$ cat src/rtl/dac_seq_pkg.sv
// Shared encodings and saturating arithmetic for the SPGD DAC dither sequencer.
package dac_seq_pkg;

  localparam logic [1:0] MODE_ZERO   = 2'b00;
  localparam logic [1:0] MODE_STATIC = 2'b01;
  localparam logic [1:0] MODE_DITHER = 2'b10;
  localparam logic [1:0] MODE_HOLD   = 2'b11;

  localparam logic [1:0] PHASE_IDLE  = 2'b00;
  localparam logic [1:0] PHASE_PLUS  = 2'b01;
  localparam logic [1:0] PHASE_MINUS = 2'b10;
  localparam logic [1:0] PHASE_NOM   = 2'b11;

  typedef enum logic [1:0] {IDLE, PLUS, MINUS, NOM} state_t;

  localparam int SAT_MAX_W = 32;

  // Operands are sign-extended to SAT_MAX_W; the result is clamped to a signed
  // range of 'width' bits and returned sign-extended.
  function automatic logic signed [SAT_MAX_W:0] sat_addsub(
    input logic signed [SAT_MAX_W-1:0] a,
    input logic signed [SAT_MAX_W-1:0] b,
    input logic                        sub,
    input int                          width
  );
    logic signed [SAT_MAX_W:0] full;
    logic signed [SAT_MAX_W:0] one;
    logic signed [SAT_MAX_W:0] max_v;
    logic signed [SAT_MAX_W:0] min_v;
    one   = 1;
    full  = sub ? ({a[SAT_MAX_W-1], a} - {b[SAT_MAX_W-1], b})
                : ({a[SAT_MAX_W-1], a} + {b[SAT_MAX_W-1], b});
    max_v = (one <<< (width - 1)) - one;
    min_v = -(one <<< (width - 1));
    if (full > max_v)      return max_v;
    else if (full < min_v) return min_v;
    else                   return full;
  endfunction

endpackage

$ cat src/rtl/dither_sat_addsub.sv
// One channel of saturating U+dU / U-dU, purely combinational.
module dither_sat_addsub
  import dac_seq_pkg::*;
#(
  parameter int DATA_WIDTH = 14
) (
  input  logic [DATA_WIDTH-1:0] u,
  input  logic [DATA_WIDTH-1:0] du,
  input  logic                  sub,
  output logic [DATA_WIDTH-1:0] y
);

  logic signed [SAT_MAX_W-1:0] u_ext;
  logic signed [SAT_MAX_W-1:0] du_ext;
  logic signed [SAT_MAX_W:0]   y_full;
  logic                        unused_hi;

  always_comb begin
    u_ext  = {{(SAT_MAX_W-DATA_WIDTH){u[DATA_WIDTH-1]}}, u};
    du_ext = {{(SAT_MAX_W-DATA_WIDTH){du[DATA_WIDTH-1]}}, du};
    y_full = sat_addsub(u_ext, du_ext, sub, DATA_WIDTH);
  end

  // After clamping, the upper bits are only the sign extension of bit DATA_WIDTH-1.
  assign y         = y_full[DATA_WIDTH-1:0];
  assign unused_hi = ^y_full[SAT_MAX_W:DATA_WIDTH];

endmodule

$ cat src/rtl/dac_dither_seq.sv
// SPGD DAC output sequencer: zero / static U / dither U+dU, U-dU, U with
// programmable settle time, registered and saturated outputs.
module dac_dither_seq
  import dac_seq_pkg::*;
#(
  parameter int DATA_WIDTH = 14,
  parameter int N_CH       = 2,
  parameter int CNT_WIDTH  = 16
) (
  input  logic                         adc_clk,
  input  logic                         adc_rstn,
  input  logic [1:0]                   mode,
  input  logic                         start,
  input  logic [CNT_WIDTH-1:0]         settle_cycles,
  input  logic [N_CH*DATA_WIDTH-1:0]   u_in,
  input  logic [N_CH*DATA_WIDTH-1:0]   du_in,
  output logic [N_CH*DATA_WIDTH-1:0]   dac_out,
  output logic [1:0]                   phase,
  output logic                         sample_stb,
  output logic                         busy,
  output logic                         done
);

  localparam int VW = N_CH * DATA_WIDTH;

  state_t               state_q, state_d;
  logic [CNT_WIDTH-1:0] cnt_q, cnt_d;
  logic [VW-1:0]        u_lat_q, u_lat_d;
  logic [VW-1:0]        du_lat_q, du_lat_d;
  logic [VW-1:0]        dac_q, dac_d;
  logic [1:0]           phase_q, phase_d;
  logic                 stb_q, stb_d;
  logic                 busy_q, busy_d;
  logic                 done_q, done_d;

  logic [VW-1:0]        op_u, op_du, addsub_y;
  logic                 op_sub;

  // The plus step is computed from live inputs on the start edge; later steps use the latches.
  assign op_u   = (state_q == IDLE) ? u_in  : u_lat_q;
  assign op_du  = (state_q == IDLE) ? du_in : du_lat_q;
  assign op_sub = (state_q == PLUS);

  for (genvar k = 0; k < N_CH; k++) begin : g_ch
    dither_sat_addsub #(.DATA_WIDTH(DATA_WIDTH)) u_sat (
      .u   (op_u[k*DATA_WIDTH +: DATA_WIDTH]),
      .du  (op_du[k*DATA_WIDTH +: DATA_WIDTH]),
      .sub (op_sub),
      .y   (addsub_y[k*DATA_WIDTH +: DATA_WIDTH])
    );
  end

  always_comb begin
    state_d  = state_q;
    cnt_d    = cnt_q;
    u_lat_d  = u_lat_q;
    du_lat_d = du_lat_q;
    dac_d    = dac_q;
    phase_d  = PHASE_IDLE;
    stb_d    = 1'b0;
    busy_d   = 1'b0;
    done_d   = 1'b0;

    if (mode != MODE_DITHER) begin
      state_d = IDLE;
      cnt_d   = '0;
      u_lat_d = u_in;
      case (mode)
        MODE_ZERO:   dac_d = '0;
        MODE_STATIC: dac_d = u_in;
        default:     dac_d = dac_q;
      endcase
    end else begin
      case (state_q)
        IDLE: begin
          u_lat_d = u_in;
          dac_d   = u_in;
          if (start) begin
            state_d  = PLUS;
            du_lat_d = du_in;
            cnt_d    = settle_cycles;
            dac_d    = addsub_y;
            phase_d  = PHASE_PLUS;
            stb_d    = (settle_cycles == '0);
            busy_d   = 1'b1;
          end
        end
        PLUS, MINUS: begin
          busy_d = 1'b1;
          // The strobe is registered, so it is raised on the edge entering the count-0 cycle.
          if (cnt_q != '0) begin
            cnt_d   = cnt_q - CNT_WIDTH'(1);
            stb_d   = (cnt_q == CNT_WIDTH'(1));
            phase_d = (state_q == PLUS) ? PHASE_PLUS : PHASE_MINUS;
          end else if (state_q == PLUS) begin
            state_d = MINUS;
            cnt_d   = settle_cycles;
            dac_d   = addsub_y;
            phase_d = PHASE_MINUS;
            stb_d   = (settle_cycles == '0);
          end else begin
            state_d = NOM;
            cnt_d   = '0;
            dac_d   = u_lat_q;
            phase_d = PHASE_NOM;
            done_d  = 1'b1;
          end
        end
        NOM: begin
          state_d = IDLE;
          u_lat_d = u_in;
          dac_d   = u_in;
        end
        default: state_d = IDLE;
      endcase
    end
  end

  always_ff @(posedge adc_clk or negedge adc_rstn) begin
    if (!adc_rstn) begin
      state_q  <= IDLE;
      cnt_q    <= '0;
      u_lat_q  <= '0;
      du_lat_q <= '0;
      dac_q    <= '0;
      phase_q  <= PHASE_IDLE;
      stb_q    <= 1'b0;
      busy_q   <= 1'b0;
      done_q   <= 1'b0;
    end else begin
      state_q  <= state_d;
      cnt_q    <= cnt_d;
      u_lat_q  <= u_lat_d;
      du_lat_q <= du_lat_d;
      dac_q    <= dac_d;
      phase_q  <= phase_d;
      stb_q    <= stb_d;
      busy_q   <= busy_d;
      done_q   <= done_d;
    end
  end

  assign dac_out    = dac_q;
  assign phase      = phase_q;
  assign sample_stb = stb_q;
  assign busy       = busy_q;
  assign done       = done_q;

endmodule

$ cat config.mk
export PLATFORM = ihp-sg13g2
export DESIGN_NAME = dac_dither_seq
export DESIGN_NICKNAME = d
export VERILOG_FILES = /design/src/rtl/dac_seq_pkg.sv /design/src/rtl/dither_sat_addsub.sv /design/src/rtl/dac_dither_seq.sv
export SDC_FILE = /design/constraint.sdc
export NUM_CORES = 1
export LEC_CHECK = 0
export ABC_AREA = 1
export BUFFER_PORTS_ARGS = -buffer_cell sg13g2_buf_2
export CAP_MARGIN = 20
export CORE_ASPECT_RATIO = 0.75
export CORE_UTILIZATION = 40
export DETAILED_ROUTE_END_ITERATION = 7
export PLACE_DENSITY = 0.69
export SKIP_CTS_REPAIR_TIMING = 1
export SLEW_MARGIN = 10
export SYNTH_ARGS = -nofsm -noshare
export SYNTH_HDL_FRONTEND = slang
export SYNTH_SLANG_ARGS = --single-unit
$ cat constraint.sdc
create_clock -name adc_clk -period 5.3 [get_ports adc_clk]
set_clock_uncertainty 0.05 [all_clocks]
set_input_delay 0.795 -clock adc_clk [delete_from_list [all_inputs] [get_ports adc_clk]]
set_output_delay 0.795 -clock adc_clk [all_outputs]
set_load 0.005 [all_outputs]
==> results of run 1 <==
-- worst max-delay path by stage --
| stage | start | endpoint | cells after the start |
|---|---|---|---|
| final | cnt_q[0]$_DFFE_PN0P_ | dac_out[11]$_DFFE_PN0P_ | 28 |
| after global routing | state_q[0]$_DFFE_PN0P_ | dac_out[22]$_DFFE_PN0P_ | 33 |
| after CTS | cnt_q[0]$_DFFE_PN0P_ | dac_out[11]$_DFFE_PN0P_ | 28 |
| after detailed placement | cnt_q[0]$_DFFE_PN0P_ | dac_out[11]$_DFFE_PN0P_ | 28 |
| after global placement | state_q[1]$_DFFE_PN0P_ | dac_out[20]$_DFFE_PN0P_ | 33 |
| after floorplan | du_in[14] | dac_out[20]$_DFFE_PN0P_ | 30 |
-- per-stage QoR --
step | utilization, % | setup slack [ns] | hold WS (ns) | power (uW)
finish | 45.75 | 1.657 | 0.2410 | 2610
global route | 45.75 | 1.220 | 0.2620 | 2735
CTS | 45.75 | 1.684 | 0.2442 | 2618
detailed placement | 43.50 | 1.700 | 0.2327 | 1914
global placement | 43.50 | 1.806 | 0.2299 | 1901
floorplan | - | 2.368 | 0.2179 | 1756
-- state kept, by name, summed over array words and instances (netlist names) --
name and cells:
dac_out 28, cnt_q 16, u_lat_q 28, busy 1, state_q 2, du_lat_q 28
phase 2, done 1, sample_stb 1
-- power groups by stage --
stage / combinational, uW / clock (uW) / sequential (uW)
2_1_floorplan: 515 / 0 / 1240
3_3_place_gp: 653 / 0 / 1250
3_5_place_dp: 665 / 0 / 1250
4_1_cts: 668 / 709 / 1240
5_1_grt: 746 / 741 / 1250
6_report: 669 / 700 / 1240
-- cells in the final DEF, fill, tap and decap left out, types with 7 or more instances in the layout --
master | synthesis | layout
mux2_1 | 18 | 18
nand3_1 | 39 | 39
nand2_2 | 34 | 34
buf_2 | 8 | 109
dfrbpq_1 | 107 | 107
nor4_1 | 7 | 7
a22oi_1 | 40 | 40
and2_1 | 14 | 14
nor2_2 | 11 | 11
xor2_1 | 25 | 25
a21oi_1 | 114 | 114
xnor2_1 | 31 | 31
nand2_1 | 150 | 150
inv_1 | 89 | 94
a21oi_2 | 19 | 19
nor2_1 | 121 | 121
buf_1 | 23 | 84
nor2b_1 | 31 | 31
buf_16 | 1 | 16
o21ai_1 | 70 | 70
nand2b_1 | 46 | 46
-- final cells by class --
class | instances | share of cell area (%)
inverters | 97 | 3.534
flip-flops and latches | 107 | 33.26
clock inverters | 5 | 0.1727
repair buffers | 193 | 10.14
multi-input cells | 798 | 48.13
clock buffers | 17 | 4.755
-- tightest hold or removal path, cell delays in order, from the launching register on --
cell	delay (ns)
dfrbpq_1	0.17
inv_1	0.04
a21oi_1	0.05
-- cell families after synthesis --
group / Yosys count / share of synthesized area [%]
simple gates: 470 / 27.65
compound gates: 254 / 17.86
buf+inv: 151 / 9.418
flops: 107 / 37.02
xor+xnor: 56 / 5.741
mux: 18 / 2.306
-- metal layers --
metal	GRT usage, %	routed length (um)	vias up
Metal5	0	0	-
Metal4	0.2557	778	0
Metal3	14.43	14680	141
Metal2	18.48	15240	3234
Metal1	-	-	3854
==> results_dict.tcl, run 1 <==
set metrics [dict create \
    status "complete, but fails checks" \
    violations "fanout limit" \
    synthTopCellsByCount "150 x nand2_1, 121 x nor2_1, 114 x a21oi_1, 107 x dfrbpq_1, 89 x inv_1" \
    nets 1291 \
    cp_slowest_cell "o21ai_1" \
    min_period_ns 3.643 \
    finalCritPeriodShare_pct 68.73 \
    root_buffer "buf_8" \
    cts_buffers 17 \
    clkLatencyLatePin_ns 0.30 \
    cts.sinks 107 \
    r2r-start "cnt_q[0]$_DFFE_PN0P_" \
    seqCellArea_mm2 0.005242 \
    grt_pass1_wl_um 47680 \
    ir_worst_vdd_v 0.004778 \
    hold_violations 0 \
    cp.arrival_ns 3.78 \
    yosysWarnings 1 \
    ys_top_cells_by_area "dfrbpq_1 37%, nand2_1 7.7%, a21oi_1 7.3%" \
    cellInternalPower_uw 1935 \
    drv_fanout 1 \
    yosys.area.top_type "dfrbpq_1" \
    avgSynthCellArea_um2 13.41 \
    ys_ff_latch 107 \
    synth_top_area_share_pct 37.02 \
    overflow 0 \
    p_sw_uw 672.9 \
    start_util_pct 41.11 \
    hold_depth 2 \
    clock_path_buffers 2 \
    start_kind "flip-flop" \
    grt_start_max_net_pins 17 \
    syn_to_final_growth_pct 11.29 \
    synth_cell_types 36 \
    syn_inst 1056 \
    taps 0 \
    endpoint_kind "flip-flop" \
    vias 7229 \
    reg2regPathDepth 28 \
    grt_pass1_vias 7426 \
    holdPathEnd "du_lat_q[5]$_DFFE_PN0P_" \
    dp_cells 1195 \
    routed_wl_um 30700 \
    fmax_mhz 274.5 \
    setup-tns-final_ns 0 \
    slew_headroom_pct 72.05 \
    fillers 2129 \
    drtIter0Drc 311 \
    max_cap_violations 0 \
    rsz0062_at_grt "false" \
    hpwl_um 25090 \
    antenna_found_initial 0 \
    portBuffers 109 \
    r2r-end "dac_out[11]$_DFFE_PN0P_" \
    syn-cell-area_mm2 0.01416 \
    ant_nets 0 \
    gp_congestion 0.5005 \
    fp.dieH_um 198.0 \
    cts_tree "done" \
    pwr-share-seq_pct 47.5 \
    row_count 42 \
    setup-violations-final 0 \
    synth_ff_type "dfrbpq_1" \
    clk_pin_slew_ns 0.03 \
    power_density_mw_per_mm2 165.6 \
    combPwrFrac_pct 25.7 \
    die_area_mm2 0.04994 \
    criticalPathCategory "flip-flop to flip-flop" \
    path_delay_family "simple AND/OR/NAND/NOR gates" \
    swShare_pct 25.79 \
    die_w_um 252.3 \
    cpMostUsedCell "nor2_1" \
    antennaDiodeCount 0 \
    drt_first_pass_iters 5 \
    tightest_slew_ns 0.7008 \
    viasPerCell 5.940 \
    drc 0 \
    final_cells 1217 \
    placed_cell_area_mm2 0.01498 \
    drive_gt1_share_pct 16.93 \
    yosysMostFrequentCell "nand2_1" \
    finalMaxSlewViolations 0 \
    fin_area_mm2 0.01576 \
    hold_path_class "flip-flop to flip-flop" \
    p_leak_uw 1.244 \
    track_usage_pct 8.184 \
    core_area_mm2 0.03444 \
    pin_count 110 \
    syn_nets 1133 \
    critical_path_buf_inv_count 10 \
    seq_area_frac_synth_pct 37.02 \
    h-tree-depth 4 \
    multi_input_area_mm2 0.007586 \
    slowest_delay_ns 0.55 \
    crit_required_ns 5.43 \
    clock_power_share_pct 26.8 \
    crit_fanout 8 \
    holdCritStartpoint "du_lat_q[5]$_DFFE_PN0P_" \
    routedWlPerCell_um 25.23 \
    rrSetupSlack_ns 1.66 \
]
Power figures use the tool's default switching activity.
==> run 2, diff against run 1 <==
- ABC_AREA: 1 -> 0
- PLACE_DENSITY: 0.69 -> 0.7
- clock period: 5.3 -> 3.2 ns (I/O delays scaled with it)
==> run 2 against run 1 <==
Against the previous run: the flow still finishes with violations (fanout limit); critical path depth decreased by 11; highest routed layer unchanged; synthesized area grew 16%; largest cell class unchanged; via count up 25%; sequential power increased by 70%; clock power rose by 67%; setup slack got worse by 1.4 ns; die area up 14%; synthesized cell count is 11% higher; global-route usage up 1.1 points.
==> results_dict.tcl, run 2 <==
set metrics [dict create \
    synth_cell_types 35 \
    syn_nets 1252 \
    taps 0 \
    die_w_um 269.2 \
    power_uw 4371 \
    cts_tree "done" \
    placed_cell_area_mm2 0.01716 \
    criticalPathCategory "flip-flop to flip-flop" \
    rsz0062_at_grt "false" \
    cts.sinks 107 \
    clk_pin_slew_ns 0.03 \
    status "complete, but fails checks" \
    viasPerCell 6.983 \
    synthTopCellsByCount "144 x o21ai_1, 107 x dfrbpq_1, 104 x nand2_1, 101 x mux2_1, 76 x nor2_1" \
    cp.arrival_ns 3.02 \
    core_area_mm2 0.04065 \
    nets 1373 \
    synth_ff_type "dfrbpq_1" \
    pin_count 110 \
    avgSynthCellArea_um2 14.01 \
    row_count 46 \
    portBuffers 109 \
    hold_violations 0 \
    ir_worst_vdd_v 0.004793 \
    routedWlPerCell_um 31.29 \
    drc 0 \
    vias 9071 \
    syn_inst 1175 \
    ant_nets 0 \
    cts_buffers 17 \
    drtIter0Drc 473 \
    hpwl_um 32950 \
    start_kind "flip-flop" \
    ys_ff_latch 107 \
    antenna_found_initial 0 \
    drt_first_pass_iters 5 \
    final_cell_mix "144 x o21ai_1, 115 x buf_2, 107 x dfrbpq_1" \
    crit_required_ns 3.33 \
    synth_top_area_share_pct 31.85 \
    hold_path_class "flip-flop to flip-flop" \
    drv_fanout 1 \
    fp.dieH_um 210.7 \
    endpoint_kind "flip-flop" \
    clkLatencyLatePin_ns 0.30 \
    setup-violations-final 0 \
    die_area_mm2 0.05672 \
    finalMaxSlewViolations 0 \
    routed_wl_um 40650 \
    power_density_mw_per_mm2 243.5 \
    start_util_pct 40.50 \
    yosysWarnings 1 \
    slew_headroom_pct 83.70 \
    finalCritPeriodShare_pct 90.58 \
    grt_start_max_net_pins 17 \
    seq_area_frac_synth_pct 31.85 \
    antennaDiodeCount 0 \
    crit_fanout 8 \
    max_cap_violations 0 \
    syn-cell-area_mm2 0.01646 \
    gp_congestion 0.5121 \
    yosys.area.top_type "dfrbpq_1" \
    tightest_slew_ns 0.4086 \
    h-tree-depth 4 \
    overflow 0 \
    final_common_cell "o21ai_1" \
    clock_path_buffers 2 \
    grt_pass1_wl_um 62590 \
    fmax_mhz 345.0 \
    grt_pass1_vias 9153 \
    syn_to_final_growth_pct 9.072 \
    root_buffer "buf_8" \
    track_usage_pct 9.312 \
    drive_gt1_share_pct 11.32 \
    violations "fanout limit" \
    p_leak_uw 1.509 \
    min_period_ns 2.898 \
    fin_area_mm2 0.01795 \
    yosysMostFrequentCell "o21ai_1" \
    ys_top_cells_by_area "dfrbpq_1 32%, mux2_1 11%, o21ai_1 7.9%" \
    setup-tns-final_ns 0 \
]
run 2: where the power goes:
group | internal [uW] | switching (uW)
combinational | 468 | 616
clock | 754 | 419
sequential | 2010 | 106
run 2: through the flow:
step	hold slack (ns)	instances	worst slack [ns]	utilization, %
finish	0.2346	1299	0.3016	44.17
global placement	0.2258	1275	0.3416	42.21
global route	0.2532	1299	0.08069	44.17
CTS	0.2400	1297	0.2932	44.12
detailed placement	0.2290	1275	0.2184	42.21
floorplan	0.2125	1175	0.8102	-
run 2: worst max-delay path: stages (launching register included):
cell	delay [ns]
dfrbpq_1	0.28
or2_1	0.20
buf_4	0.15
buf_2	0.13
buf_2	0.18
buf_1	0.17
mux2_1	0.25
nand2b_1	0.09
o21ai_1	0.07
a22oi_1	0.10
o21ai_1	0.10
nor3_2	0.18
buf_1	0.18
nor3_1	0.08
nor4_1	0.20
xnor2_1	0.13
a221oi_1	0.16
a22oi_1	0.07
run 2: final timing paths:
check                                           to  depth (start not counted)              startpoint  slack (ns)
max                        dac_out[25]$_DFFE_PN0P_                         17  state_q[0]$_DFFE_PN0P_        0.30
min                          cnt_q[12]$_DFFE_PN0P_                          2   cnt_q[12]$_DFFE_PN0P_        0.23
max reg2reg                dac_out[25]$_DFFE_PN0P_                         17  state_q[0]$_DFFE_PN0P_        0.30
min reg2reg                  cnt_q[12]$_DFFE_PN0P_                          2   cnt_q[12]$_DFFE_PN0P_        0.23
max in group asynchronous           busy$_DFF_PN0_                          4                adc_rstn        1.89
min in group asynchronous  dac_out[25]$_DFFE_PN0P_                          1                adc_rstn        0.39
run 2: cell families (layout without fill, tap and decap cells):
group / count (synthesis) / after routing / synth area share (%)
muxes: 101 / 101 / 11.13
xor gates and xnor gates: 66 / 66 / 5.821
buffers and inverters: 149 / 273 / 7.629
DFF: 107 / 107 / 31.85
and+or+nand+nor: 412 / 412 / 22.18
AOI/OAI and AO/OA: 340 / 340 / 21.39
run 2: layout make-up:
cell class | count | area (um2)
multi-input cells | 919 | 9963
clock buffers | 17 | 749.3
fillers | 2511 | 22690
flip-flops and latches | 107 | 5242
inverters | 40 | 217.7
repair buffers | 211 | 1755
clock inverters | 5 | 27.22
run 2: metal layers:
layer   wire, um  global-route usage (%)
Metal5         0                       0
Metal2     19390                   21.36
Metal3     19290                   16.20
Metal4      1965                  0.1596
==> run 3, diff against run 2 <==
- BUFFER_PORTS_ARGS: -buffer_cell sg13g2_buf_2 -> -buffer_cell sg13g2_buf_4
==> run 3 against run 2 <==
Against the previous run: the flow still finishes with violations (fanout limit); cell count unchanged; hold slack improved by 0.0059 ns; clock power hardly changed; first-iteration DRC count increased by 2.5%; die area stayed put; design area rose by 3.2%; critical path depth down 2; non-clock buffer count did not move; critical endpoint is now dac_out[18]$_DFFE_PN0P_; largest power group unchanged; highest routed layer is now Metal5.
==> results_dict.tcl, run 3 (synthesis results as in run 2) <==
set metrics [dict create \
    clk_pin_slew_ns 0.03 \
    vias 9077 \
    drv_fanout 1 \
    start_util_pct 40.50 \
    cts_buffers 17 \
    slowest_delay_ns 0.34 \
    cts.sinks 107 \
    crit_required_ns 3.32 \
    max_cap_violations 0 \
    h-tree-depth 4 \
    routed_wl_um 40730 \
    antenna_found_initial 0 \
    criticalPathCategory "flip-flop to flip-flop" \
    finalMaxSlewViolations 0 \
    fin_area_mm2 0.01853 \
    crit_fanout 8 \
    tightest_slew_ns 0.5198 \
    cp.arrival_ns 3.07 \
    min_period_ns 2.947 \
    grt_start_max_net_pins 17 \
    drtIter0Drc 485 \
    power_density_mw_per_mm2 237.8 \
    grt_pass1_wl_um 62400 \
    gp_congestion 0.5149 \
    violations "fanout limit" \
    viasPerCell 6.988 \
    drc 0 \
    fp.dieH_um 210.7 \
    metal2Wirelength_um 20070 \
    clkLatencyLatePin_ns 0.30 \
    cp_slowest_cell "a221oi_1" \
    hold_violations 0 \
    fmax_mhz 339.4 \
    status "complete, but fails checks" \
    slew_headroom_pct 79.27 \
    nets 1373 \
    start_kind "flip-flop" \
    antennaDiodeCount 0 \
    fillers 2483 \
    hpwl_um 33010 \
    drt_first_pass_iters 5 \
    power_uw 4407 \
    critical_path_buf_inv_count 4 \
    ir_worst_vdd_v 0.003462 \
    root_buffer "buf_8" \
    cts_tree "done" \
    path_delay_family "compound AO/OA/AOI/OAI gates" \
    die_w_um 269.2 \
    pin_count 110 \
    p_leak_uw 1.487 \
    track_usage_pct 9.327 \
    hold_path_class "flip-flop to flip-flop" \
    taps 0 \
    cpMostUsedCell "buf_1" \
    setup-violations-final 0 \
    die_area_mm2 0.05672 \
    routedWlPerCell_um 31.36 \
    worstPathCellList "or2_1 -> buf_1 -> buf_1 -> buf_1 -> and2_1 -> a21o_1 -> nand3_1 -> a221oi_1 -> nor2_1 -> a21oi_1 -> o21ai_1 -> a21oi_2 -> buf_1 -> a21oi_1 -> o21ai_1" \
    finalCritPeriodShare_pct 92.08 \
    grt_pass1_vias 8927 \
    overflow 0 \
    rsz0062_at_grt "false" \
    syn_to_final_growth_pct 12.58 \
    ant_nets 0 \
    final_cell_mix "144 x o21ai_1, 109 x buf_4, 107 x dfrbpq_1" \
    route.metal4.wl_um 2042 \
    core_area_mm2 0.04065 \
    clock_path_buffers 2 \
    endpoint_kind "flip-flop" \
    holdWs_ns 0.2406 \
    setup-tns-final_ns 0 \
    metal3WireLength_um 18610 \
    drive_gt1_share_pct 11.09 \
    row_count 46 \
    final_common_cell "o21ai_1" \
    placed_cell_area_mm2 0.01775 \
    portBuffers 109 \
]
run 3: power breakdown:
group          switching [uW]  internal, uW
logic                     617           508
clock network             413           754
registers                 107          2010
run 3: cell type report:
type                    instances  area [um2]  area share, %
inverters                      40       217.7          1.175
clock buffers                  17       749.3          4.044
clock inverters                 5       27.22         0.1469
flip-flops and latches        107        5242          28.29
multi-input cells             919        9963          53.76
repair buffers                211        2332          12.58
run 3: worst paths after layout:
| path | from | slack (ns) | endpoint | cells after the start |
|---|---|---|---|---|
| min reg2reg | u_lat_q[19]$_DFFE_PN0P_ | 0.24 | u_lat_q[19]$_DFFE_PN0P_ | 2 |
| max reg2reg | state_q[1]$_DFFE_PN0P_ | 0.25 | dac_out[18]$_DFFE_PN0P_ | 15 |
| min | u_lat_q[19]$_DFFE_PN0P_ | 0.24 | u_lat_q[19]$_DFFE_PN0P_ | 2 |
| max in group asynchronous | adc_rstn | 1.95 | du_lat_q[8]$_DFFE_PN0P_ | 4 |
| max | state_q[1]$_DFFE_PN0P_ | 0.25 | dac_out[18]$_DFFE_PN0P_ | 15 |
| min in group asynchronous | adc_rstn | 0.37 | state_q[0]$_DFFE_PN0P_ | 1 |
run 3: stage by stage:
stage                     std cells  util (%)  worst slack (ns)
after floorplan                1175         -            0.8102
after global placement         1277     43.68            0.3621
after detailed placement       1277     43.68            0.2342
after CTS                      1299     45.59            0.3180
after global routing           1299     45.59           0.04839
final                          1299     45.59            0.2533
run 3: worst min-delay path: stages, from the launching register on:
cell      delay [ns]
dfrbpq_1        0.18
nand2_1         0.04
o21ai_1         0.04
run 3: routing by layer:
metal	GRT usage, %	vias up	share of wire (%)
Metal1	-	4494	-
Metal2	22.70	4237	49
Metal3	15.33	344	46
Metal4	0	2	5.0
Metal5	0	-	0.032
